## config.mk

```make
export PLATFORM = asap7
export DESIGN_NAME = sync_edge_stamp
export DESIGN_NICKNAME = d
export VERILOG_FILES = /design/src/rtl/sync_edge_stamp_pkg.sv /design/src/rtl/sync_glitch_filter.sv /design/src/rtl/sync_edge_stamp.sv
export SDC_FILE = /design/constraint.sdc
export NUM_CORES = 1
export LEC_CHECK = 0
export BUFFER_PORTS_ARGS = -buffer_cell BUFx2_ASAP7_75t_R
export CORE_MARGIN = 1.5
export CORE_UTILIZATION = 50
export CORNER = WC
export CTS_BUF_LIST = BUFx8_ASAP7_75t_R BUFx16f_ASAP7_75t_R
export DETAILED_ROUTE_END_ITERATION = 10
export PLACE_DENSITY = 0.77
export REMOVE_ABC_BUFFERS = 1
export SKIP_LAST_GASP = 1
export SYNTH_ARGS = -nofsm -noshare
export SYNTH_HDL_FRONTEND = slang
export SYNTH_SLANG_ARGS = --single-unit
```

## constraint.sdc

```tcl
# times in ps, capacitances in fF
create_clock -name clk -period 575 [get_ports clk]
set_input_delay 115 -clock clk [delete_from_list [all_inputs] [get_ports clk]]
set_output_delay 115 -clock clk [all_outputs]
set_load 10 [all_outputs]
```

## src/rtl/sync_edge_stamp_pkg.sv

```systemverilog
// rtl/sync_edge_stamp_pkg.sv - shared edge-select codes and helpers for sync_edge_stamp
//
// Purpose:
//   Edge-select encodings used by the EDGE_SEL parameter of sync_edge_stamp,
//   plus a helper that decides whether a level transition is a selected edge.
// Contents:
//   EDGE_RISE / EDGE_FALL / EDGE_BOTH : EDGE_SEL codes
//   edge_selected(sel, new_level)      : 1 when a change to new_level is an event
package sync_edge_stamp_pkg;

  localparam int EDGE_RISE = 0;
  localparam int EDGE_FALL = 1;
  localparam int EDGE_BOTH = 2;

  // A change always flips the level, so the new level alone tells rise from fall.
  function automatic logic edge_selected(input int sel, input logic new_level);
    logic hit;
    case (sel)
      EDGE_RISE: hit = new_level;
      EDGE_FALL: hit = ~new_level;
      default:   hit = 1'b1;
    endcase
    return hit;
  endfunction

endpackage

```

## src/rtl/sync_glitch_filter.sv

```systemverilog
// rtl/sync_glitch_filter.sv - N-sample persistence filter for a synchronised level
//
// Purpose:
//   Accepts a level change only after the input has differed from the current
//   filtered level for NFILT consecutive clocks. Shorter glitches are dropped.
// Ports:
//   clk    in   1  clock
//   rst_n  in   1  asynchronous active-low reset
//   in     in   1  synchronised level
//   level  out  1  filtered level (registered)
//   chg    out  1  high during the cycle whose clock edge flips level
module sync_glitch_filter
  import sync_edge_stamp_pkg::*;
#(
  parameter int   NFILT   = 4,
  parameter logic RST_LVL = 1'b0
) (
  input  logic clk,
  input  logic rst_n,
  input  logic in,
  output logic level,
  output logic chg
);

  localparam int             CW   = $clog2(NFILT + 1);
  localparam logic [CW-1:0]  LAST = CW'(NFILT - 1);

  logic [CW-1:0] count;

  // chg is decoded from the current state so the parent can register its
  // edge pulse on the very edge that updates level.
  assign chg = (in != level) && (count == LAST);

  always_ff @(posedge clk or negedge rst_n) begin
    if (!rst_n) begin
      level <= RST_LVL;
      count <= '0;
    end else if (in == level) begin
      count <= '0;
    end else if (chg) begin
      level <= in;
      count <= '0;
    end else begin
      count <= count + 1'b1;
    end
  end

endmodule

```

## src/rtl/sync_edge_stamp.sv

```systemverilog
// rtl/sync_edge_stamp.sv - filtered edge detector with timestamp, counter and event holding register
//
// Purpose:
//   Glitch-filters an already-synchronised level, detects the selected edge(s),
//   counts them and captures the system tick of each one into a single-entry
//   holding register read by the CPU with a valid/ack handshake. An event that
//   arrives while the register is still unread sets a sticky overrun flag and
//   is dropped (the oldest event is kept).
// Ports:
//   clk       in   1      clock
//   rst_n     in   1      asynchronous active-low reset
//   in_sync   in   1      synchronised level
//   ts        in   TS_W   free-running tick, sampled on accepted edges
//   level     out  1      filtered level
//   edge_p    out  1      one-cycle pulse per accepted selected edge
//   ev_valid  out  1      holding register contains an unread event
//   ev_ts     out  TS_W   timestamp of held event
//   ev_seq    out  CNT_W  edge_cnt value after held event
//   ev_ack    in   1      consumer has read the held event
//   edge_cnt  out  CNT_W  running count of accepted selected edges (wraps)
//   overrun   out  1      sticky: event lost because register was full
//   ovr_clr   in   1      clears overrun
module sync_edge_stamp
  import sync_edge_stamp_pkg::*;
#(
  parameter int   NFILT    = 4,
  parameter int   EDGE_SEL = EDGE_RISE,
  parameter int   TS_W     = 32,
  parameter int   CNT_W    = 16,
  parameter logic RST_LVL  = 1'b0
) (
  input  logic             clk,
  input  logic             rst_n,
  input  logic             in_sync,
  input  logic [TS_W-1:0]  ts,
  output logic             level,
  output logic             edge_p,
  output logic             ev_valid,
  output logic [TS_W-1:0]  ev_ts,
  output logic [CNT_W-1:0] ev_seq,
  input  logic             ev_ack,
  output logic [CNT_W-1:0] edge_cnt,
  output logic             overrun,
  input  logic             ovr_clr
);

  logic             chg;
  logic             accept;
  logic [CNT_W-1:0] cnt_next;

  sync_glitch_filter #(
    .NFILT   (NFILT),
    .RST_LVL (RST_LVL)
  ) u_filt (
    .clk   (clk),
    .rst_n (rst_n),
    .in    (in_sync),
    .level (level),
    .chg   (chg)
  );

  // On a change the new level is the inverse of the current one.
  assign accept   = chg && edge_selected(EDGE_SEL, ~level);
  assign cnt_next = edge_cnt + 1'b1;

  always_ff @(posedge clk or negedge rst_n) begin
    if (!rst_n) begin
      edge_p   <= 1'b0;
      edge_cnt <= '0;
      ev_valid <= 1'b0;
      ev_ts    <= '0;
      ev_seq   <= '0;
      overrun  <= 1'b0;
    end else begin
      edge_p <= accept;

      if (accept) begin
        edge_cnt <= cnt_next;
      end

      // An ack in the same cycle frees the slot, so the new event still lands.
      if (accept && (!ev_valid || ev_ack)) begin
        ev_valid <= 1'b1;
        ev_ts    <= ts;
        ev_seq   <= cnt_next;
      end else if (ev_ack) begin
        ev_valid <= 1'b0;
      end

      // Setting has priority over clearing so a coincident loss is never hidden.
      if (accept && ev_valid && !ev_ack) begin
        overrun <= 1'b1;
      end else if (ovr_clr) begin
        overrun <= 1'b0;
      end
    end
  end

endmodule
```

==> results of run 1 <==
-- power breakdown --
part	switching, mW	internal [mW]
sequential	0.0237	0.173
combinational	0.250	0.104
clock	0.0422	0.0492
-- path summary, 6_finish.rpt --
check | start | to | slack, ps | depth (start not counted)
max | edge_cnt[1] | edge_cnt[12] | 95 | 4
min | ovr_clr | overrun | 72 | 3
max reg2reg | edge_cnt[1] | edge_cnt[12] | 95 | 4
min reg2reg | ev_seq[13] | ev_seq[13] | 85 | 1
max in group asynchronous | rst_n | ev_ts[20] | 347 | 2
min in group asynchronous | rst_n | ev_ts[5] | 76 | 1
-- Yosys cell counts, drive strengths merged, types with 4 or more instances --
cell type	instances	area, sq um
DFFASRHQN	71	26.9
NOR2	5	0.437
OA21	11	1.12
OR3	8	0.700
BUF	20	1.82
AO21	40	3.50
AND2	44	3.85
OR2	5	0.437
NAND2	5	0.437
XNOR2	14	2.25
AND3	5	0.437
OR4	6	0.627
OAI21	10	1.17
OR5	4	0.481
INV	73	3.19
-- logic make-up (layout without fill, tap and decap cells) --
kind of cell	Yosys count	after routing	share of synthesized area [%]
buf+inv	93	198	10.2
compound gates	72	72	14.7
xor+xnor	15	15	4.87
other cells	1	71	0.0886
flops	71	71	54.5
simple gates	84	84	15.7
-- critical path: cells and delay by family, from the launching register on --
kind	cells	cell delay, ps
AND/OR/NAND/NOR	3	283
flip-flops	1	121
XOR/XNOR	1	45
-- final cells by class --
type	instances	area [sq um]	area share (%)
Clock buffer	10	1.75	2.78
Sequential cell	71	26.9	42.7
Clock inverter	5	0.408	0.648
Tap cell	72	2.10	3.33
Tie cell	71	3.11	4.93
Timing Repair Buffer	110	8.14	12.9
Multi-Input combinational cell	171	17.4	27.6
Inverter	73	3.19	5.07
-- flip-flops by register name (all words and copies together), names as in the netlist --
signal	cells
ev_ts	32
u_filt.count	3
overrun	1
edge_cnt	16
ev_valid	1
u_filt.level	1
ev_seq	16
edge_p	1
-- routing by layer --
| metal | routed length, um | share of wire, % | vias up | track usage [%] |
|---|---|---|---|---|
| M7 | 0 | 0 | - | 0 |
| M6 | 0 | 0 | 0 | 0 |
| M5 | 50 | 5.1 | 0 | 2.77 |
| M4 | 98 | 9.9 | 66 | 2.26 |
| M3 | 464 | 47 | 226 | 14.1 |
| M2 | 375 | 38 | 1818 | 17.1 |
| M1 | - | - | 1308 | - |
-- per-stage QoR --
step                hold WS, ps  util [%]
finish                     72.2      65.6
global route               71.6      65.6
global placement           83.1      63.3
floorplan                  79.8         -
detailed placement         84.8      63.3
CTS                        71.0      65.6
==> impl_metrics.py, run 1 <==
metrics = {
    "worst_setup_path": {
        "cpPeakStageDelay_ps": 121,
        "cp_cell_sequence": "OR5x1, OR4x1, OR3x1, XNOR2x2",
        "critPathArrivalTime_ps": 526,
        "cp_slowest_cell": "DFFASRHQNx1",
        "end_kind": "flop",
        "worstSetupPathType": "reg2reg",
        "worst_setup_path_start_kind": "flop",
        "required_ps": 621,
        "crit_fanout": 9,
    },
    "run_status": {
        "outcome": "completed",
    },
    "logic_synthesis": {
        "ys_ff_latch": 71,
        "ys_warn_count": 1,
        "synthCells": 336,
        "synth.distinct_cells": 28,
        "yosysSeqAreaShare_pct": 54.5,
        "ys_async_sr_fraction_pct": 100,
        "post_synth_instance_area_sq_um": 49.4,
        "ys.flop_type": "DFFASRHQNx1",
        "syn_area_per_cell_sq_um": 0.147,
    },
    "run": {
        "cap_violations": 0,
    },
    "cts": {
        "cts_tree": "built",
        "cts-root-buf": "BUFx8",
        "clk_latency_ps": 75,
        "ctsHoldBuffers": 0,
        "h-tree-depth": 3,
        "clkTransAtPathRegs_ps": 23,
        "cts_max_path_buffers": 2,
        "clock-sinks": 71,
        "numCtsBuffers": 9,
        "post-cts-setup-buffers": 0,
        "post_cts_resized": 0,
    },
    "placed_design": {
        "placed_area_sq_um": 60.8,
        "place_congestion": 0.507,
        "dpl.cell_count": 568,
        "portBuffers": 104,
        "dp_slack_ps": 97.4,
        "dpl.hpwl_um": 729,
    },
    "sta": {
        "fmax_mhz": 2080,
        "final_max_slew_viol_count": 0,
        "min_period_ps": 480,
        "rsz0062_at_grt": "false",
        "slew_headroom_pct": 33.7,
        "layout_setup_ws_ps": 95.1,
        "hold_viol_final": 0,
        "worstMarginPinSlew_ps": 212,
        "post-route-period-util_pct": 83.5,
        "skew_ps": 4.44,
        "setup_viol": 0,
        "fin_tns_setup_ps": 0,
    },
    "pwr": {
        "p_leak_nw": 603,
        "peakVddDrop_mv": 3.94,
        "finalPower_mw": 0.642,
        "p_per_area_nw_per_um2": 10200,
    },
    "layout": {
        "fillers": 535,
        "layout-drive-gt1-share_pct": 40.3,
        "stdcell_area_sq_um": 63.0,
        "n_antenna_cell": 0,
        "final_nets": 544,
        "area_delta_synth_final_pct": 27.6,
        "final_cell_mix": "BUFx2, INVx1, DFFASRHQNx1, TIEHIx1, AND2x2",
        "finalNonFillerCells": 583,
        "final_common_cell": "BUFx2",
    },
    "floorplanning": {
        "core_sq_um": 96.1,
        "pin_count": 105,
        "start_util_pct": 51.4,
        "fp.dieH_um": 12.9,
        "die_x_um": 12.9,
        "row_count": 36,
        "die_area_sq_um": 167,
    },
    "global_route": {
        "gr-total-overflow": 0,
        "grt_pass1_wl_um": 1580,
        "grt_max_degree": 50,
        "grt_usage_pct": 7.36,
        "grt_pass1_vias": 3216,
    },
    "route": {
        "ant_nets": 0,
        "route.detailed.wl_per_inst_um": 1.69,
        "drt-initial-drc-count": 127,
        "num_vias": 3418,
        "drt-pass1-iter-count": 3,
        "route.detailed.drc": 0,
        "drt-vias-per-instance": 5.86,
        "drt-total-wl_um": 988,
    },
    "hold_path": {
        "holdCritPathClass": "in2reg",
    },
}
Power figures use the tool's default switching activity.
==> run 2: changes to the inputs <==
Clock period 575 ps to 480 ps, I/O delays scaled along.
==> impl_metrics.py, run 2 (synthesis gave the netlist of run 1 again) <==
metrics = {
    "run_status": {
        "outcome": "completed",
    },
    "layout": {
        "final_nets": 549,
        "final_common_cell": "BUFx2",
        "reg.largest.list": "ev_ts x32, edge_cnt x16, ev_seq x16",
        "area_delta_synth_final_pct": 28.7,
        "final_cell_mix": "BUFx2, INVx1, DFFASRHQNx1, TIEHIx1, AND2x2",
        "layout-drive-gt1-share_pct": 40.8,
        "top_register": "ev_ts",
        "n_antenna_cell": 0,
        "largest_register_ffs": 32,
    },
    "sta": {
        "slew_headroom_pct": 45.9,
        "post-route-period-util_pct": 90.5,
        "min_period_ps": 435,
        "layout_setup_ws_ps": 45.4,
        "final_max_slew_viol_count": 0,
        "fin_tns_setup_ps": 0,
        "skew_ps": 4.70,
        "worstMarginPinSlew_ps": 173,
        "fmax_mhz": 2300,
        "hold_viol_final": 0,
        "rsz0062_at_grt": "false",
        "setup_viol": 0,
    },
    "cts": {
        "post_cts_resized": 0,
        "ctsHoldBuffers": 0,
        "clock-sinks": 71,
        "clk_latency_ps": 75,
        "h-tree-depth": 3,
        "post-cts-setup-buffers": 0,
        "cts-root-buf": "BUFx8",
        "cts_max_path_buffers": 2,
        "clkTransAtPathRegs_ps": 24,
        "numCtsBuffers": 9,
        "cts_tree": "built",
    },
    "placed_design": {
        "portBuffers": 104,
        "place_congestion": 0.514,
        "dpl.hpwl_um": 730,
        "dp_slack_ps": 47.6,
    },
    "global_route": {
        "grt_pass1_vias": 3322,
        "gr-total-overflow": 0,
        "grt_usage_pct": 7.30,
        "grt_pass1_wl_um": 1570,
        "grt_max_degree": 50,
    },
    "floorplanning": {
        "die_area_sq_um": 167,
        "die_x_um": 12.9,
        "pin_count": 105,
        "core_sq_um": 96.1,
        "fp.dieH_um": 12.9,
        "start_util_pct": 51.4,
        "row_count": 36,
    },
    "route": {
        "wl_m3_um": 457,
        "drt-total-wl_um": 978,
        "drt-vias-per-instance": 5.82,
        "route.detailed.drc": 0,
        "route.detailed.wl_per_inst_um": 1.66,
        "num_vias": 3427,
        "drt-pass1-iter-count": 3,
        "wl_m2_um": 355,
        "ant_nets": 0,
        "wl_m4_um": 106,
        "drt-initial-drc-count": 36,
    },
    "run": {
        "cap_violations": 0,
    },
    "worst_setup_path": {
        "crit_fanout": 8,
        "critPathArrivalTime_ps": 479,
        "end_kind": "flop",
        "r2r_slack_ps": 45,
        "worst_setup_path_start_kind": "flop",
        "worstSetupPathType": "reg2reg",
        "required_ps": 525,
    },
    "hold_path": {
        "holdCritPathClass": "in2async",
    },
    "pwr": {
        "p_leak_nw": 615,
        "p_per_area_nw_per_um2": 12100,
        "peakVddDrop_mv": 4.78,
    },
}
run 2: power breakdown:
| part | switching [mW] | internal, mW |
|---|---|---|
| clock | 0.0503 | 0.0591 |
| combinational | 0.302 | 0.126 |
| sequential | 0.0262 | 0.207 |
| total | 0.378 | 0.392 |
run 2: worst paths after layout:
path,cells after the start,startpoint,to
worst max-delay path,4,edge_cnt[4],edge_cnt[12]
worst min-delay path,1,rst_n,ev_ts[6]
worst max register to register,4,edge_cnt[4],edge_cnt[12]
worst min register to register,1,ev_seq[13],ev_seq[13]
max in group asynchronous,2,rst_n,ev_seq[5]
min in group clk,3,ovr_clr,overrun
run 2: final cells by class:
| cell class | instances | area [sq um] |
|---|---|---|
| clock buffers | 10 | 1.75 |
| clock inverters | 6 | 0.437 |
| fillers | 500 | 32.5 |
| inverters | 73 | 3.19 |
| multi-input cells | 171 | 17.4 |
| flip-flops and latches | 71 | 26.9 |
| well taps | 72 | 2.10 |
| tie cells | 71 | 3.11 |
| repair buffers | 115 | 8.63 |
run 2: critical path: stages, from the launching register on:
cell and delay (ps):
DFFASRHQNx1 107, OR5x1 93, OR4x1 103, OR3x1 58, XNOR2x2 44
run 2: metrics by stage:
| step | total power, mW | instances | util, % | cell area, sq um | hold slack, ps |
|---|---|---|---|---|---|
| after CTS | 0.776 | 589 | 66.1 | 63.5 | 42.7 |
| after global placement | 0.663 | 573 | 63.9 | 61.3 | 83.5 |
| after floorplan | 0.575 | 386 | - | 50.6 | 67.8 |
| after global routing | 0.796 | 589 | 66.1 | 63.5 | 41.4 |
| after detailed placement | 0.666 | 573 | 63.9 | 61.3 | 84.5 |
| final | 0.771 | 589 | 66.1 | 63.5 | 40.6 |
run 2: metal layers:
layer  GRT usage (%)  vias to the layer above  part of all wire (%)
M2              15.8                     1821                    36
M5              3.31                        0                   5.9
M4              2.62                       69                    11
M3              14.3                      218                    47
M1                 -                     1319                     -
M6                 0                        0                     0
M7                 0                        -                     0
==> run 3: changes to the inputs <==
Settings changed: CELL_PAD_IN_SITES_DETAIL_PLACEMENT set to 0, CELL_PAD_IN_SITES_GLOBAL_PLACEMENT set to 2, CORE_UTILIZATION 50 to 35, PLACE_DENSITY 0.77 to not set, PLACE_DENSITY_LB_ADDON set to 0.1, RECOVER_POWER set to 100.
==> impl_metrics.py, run 3 (synthesis gave the netlist of run 1 again) <==
metrics = {
    "layout": {
        "top_register": "ev_ts",
        "area_delta_synth_final_pct": 29.9,
        "stdcell_area_sq_um": 64.1,
        "final_cell_mix": "BUFx2, INVx1, DFFASRHQNx1, TIEHIx1, AND2x2",
        "final_nets": 554,
        "n_antenna_cell": 0,
        "final_common_cell": "BUFx2",
        "largest_register_ffs": 32,
        "reg.largest.list": "ev_ts x32, edge_cnt x16, ev_seq x16",
        "layout-drive-gt1-share_pct": 40.7,
        "finish.utilization_pct": 46.7,
    },
    "sta": {
        "hold_viol_final": 0,
        "final_max_slew_viol_count": 0,
        "skew_ps": 3.53,
        "fin_tns_setup_ps": 0,
        "min_period_ps": 442,
        "post-route-period-util_pct": 92.2,
        "slew_headroom_pct": 14.7,
        "rsz0062_at_grt": "false",
        "setup_viol": 0,
        "fmax_mhz": 2260,
        "worstMarginPinSlew_ps": 273,
    },
    "floorplanning": {
        "start_util_pct": 36.0,
        "row_count": 43,
        "pin_count": 105,
        "die_area_sq_um": 221,
        "core_sq_um": 137,
        "fp.dieH_um": 14.9,
        "die_x_um": 14.9,
    },
    "global_route": {
        "grt_usage_pct": 6.03,
        "grt_pass1_vias": 3237,
        "gr-total-overflow": 0,
        "grt_pass1_wl_um": 1720,
        "grt_max_degree": 39,
    },
    "pwr": {
        "peakVddDrop_mv": 3.57,
        "p_per_area_nw_per_um2": 12100,
        "p_leak_nw": 614,
    },
    "route": {
        "ant_nets": 0,
        "num_vias": 3475,
        "drt-vias-per-instance": 5.72,
        "route.detailed.drc": 0,
        "drt-total-wl_um": 1060,
        "route.detailed.wl_per_inst_um": 1.74,
        "drt-pass1-iter-count": 2,
        "drt-initial-drc-count": 68,
    },
    "cts": {
        "ctsHoldBuffers": 0,
        "numCtsBuffers": 9,
        "cts_tree": "built",
        "cts_max_path_buffers": 2,
        "post_cts_resized": 0,
        "clkTransAtPathRegs_ps": 21,
        "h-tree-depth": 3,
        "post-cts-setup-buffers": 0,
        "clock-sinks": 71,
        "cts-root-buf": "BUFx8",
        "clk_latency_ps": 74,
    },
    "worst_setup_path": {
        "required_ps": 525,
        "worstSetupPathType": "reg2reg",
        "end_kind": "flop",
        "worst-r2r-cell-count": 6,
        "worst_setup_path_start_kind": "flop",
        "crit_fanout": 17,
        "critPathArrivalTime_ps": 488,
    },
    "placed_design": {
        "place_congestion": 0.523,
        "placed_area_sq_um": 62.1,
        "portBuffers": 104,
        "dpl.hpwl_um": 778,
    },
    "hold_path": {
        "holdCritPathClass": "in2reg",
        "whs_path_depth": 3,
    },
    "run": {
        "cap_violations": 0,
    },
    "run_status": {
        "outcome": "completed",
    },
}
==> run 3: changes by cell type in the layout (fill, tap and decap cells not counted), sizes merged <==
| cell | delta |
|---|---|
| INV | -3 |
| BUF | +7 |
==> run 3: report_power, final <==
part / switching (mW) / internal (mW)
clock: 0.0456 / 0.0669
sequential: 0.0250 / 0.207
combinational: 0.302 / 0.126
total: 0.373 / 0.401
==> run 3: worst paths after layout <==
path,slack (ps),to,from
max,38,edge_cnt[2],u_filt.count[2]
min,54,overrun,ovr_clr
max reg2reg,38,edge_cnt[2],u_filt.count[2]
min reg2reg,84,ev_seq[1],ev_seq[1]
max in group asynchronous,222,ev_ts[0],rst_n
min in group asynchronous,73,ev_ts[24],rst_n
==> run 3: layer usage <==
metal	vias to the layer above	track usage, %	wire length [um]
M7	-	0	0
M6	0	0	0
M5	0	3.11	65
M4	68	2.35	87
M3	184	10.3	446
M2	1895	14.1	458
M1	1328	-	-
==> run 3: worst max-delay path, cell delays in order (launching register included) <==
cell	delay, ps
DFFASRHQNx1	115
INVx1	28
OR5x1	61
BUFx2	69
INVx1	58
AND2x2	46
XNOR2x2	35
==> run 3: through the flow <==
| step | hold WS (ps) | setup slack (ps) | std cells | power (mW) |
|---|---|---|---|---|
| CTS | 51.0 | 39.7 | 607 | 0.783 |
| global placement | 84.0 | 48.9 | 592 | 0.668 |
| floorplan | 67.8 | -35.2 | 386 | 0.575 |
| detailed placement | 84.1 | 40.6 | 592 | 0.668 |
| finish | 53.9 | 37.5 | 607 | 0.774 |
| global route | 50.4 | 19.8 | 607 | 0.802 |
==> run 3: area by class of cell <==
type | count | area, sq um
multi-input cells | 171 | 17.4
fillers | 775 | 73.2
tie cells | 71 | 3.11
repair buffers | 120 | 8.81
well taps | 86 | 2.51
clock inverters | 3 | 0.131
clock buffers | 12 | 2.10
flip-flops and latches | 71 | 26.9
inverters | 73 | 3.19
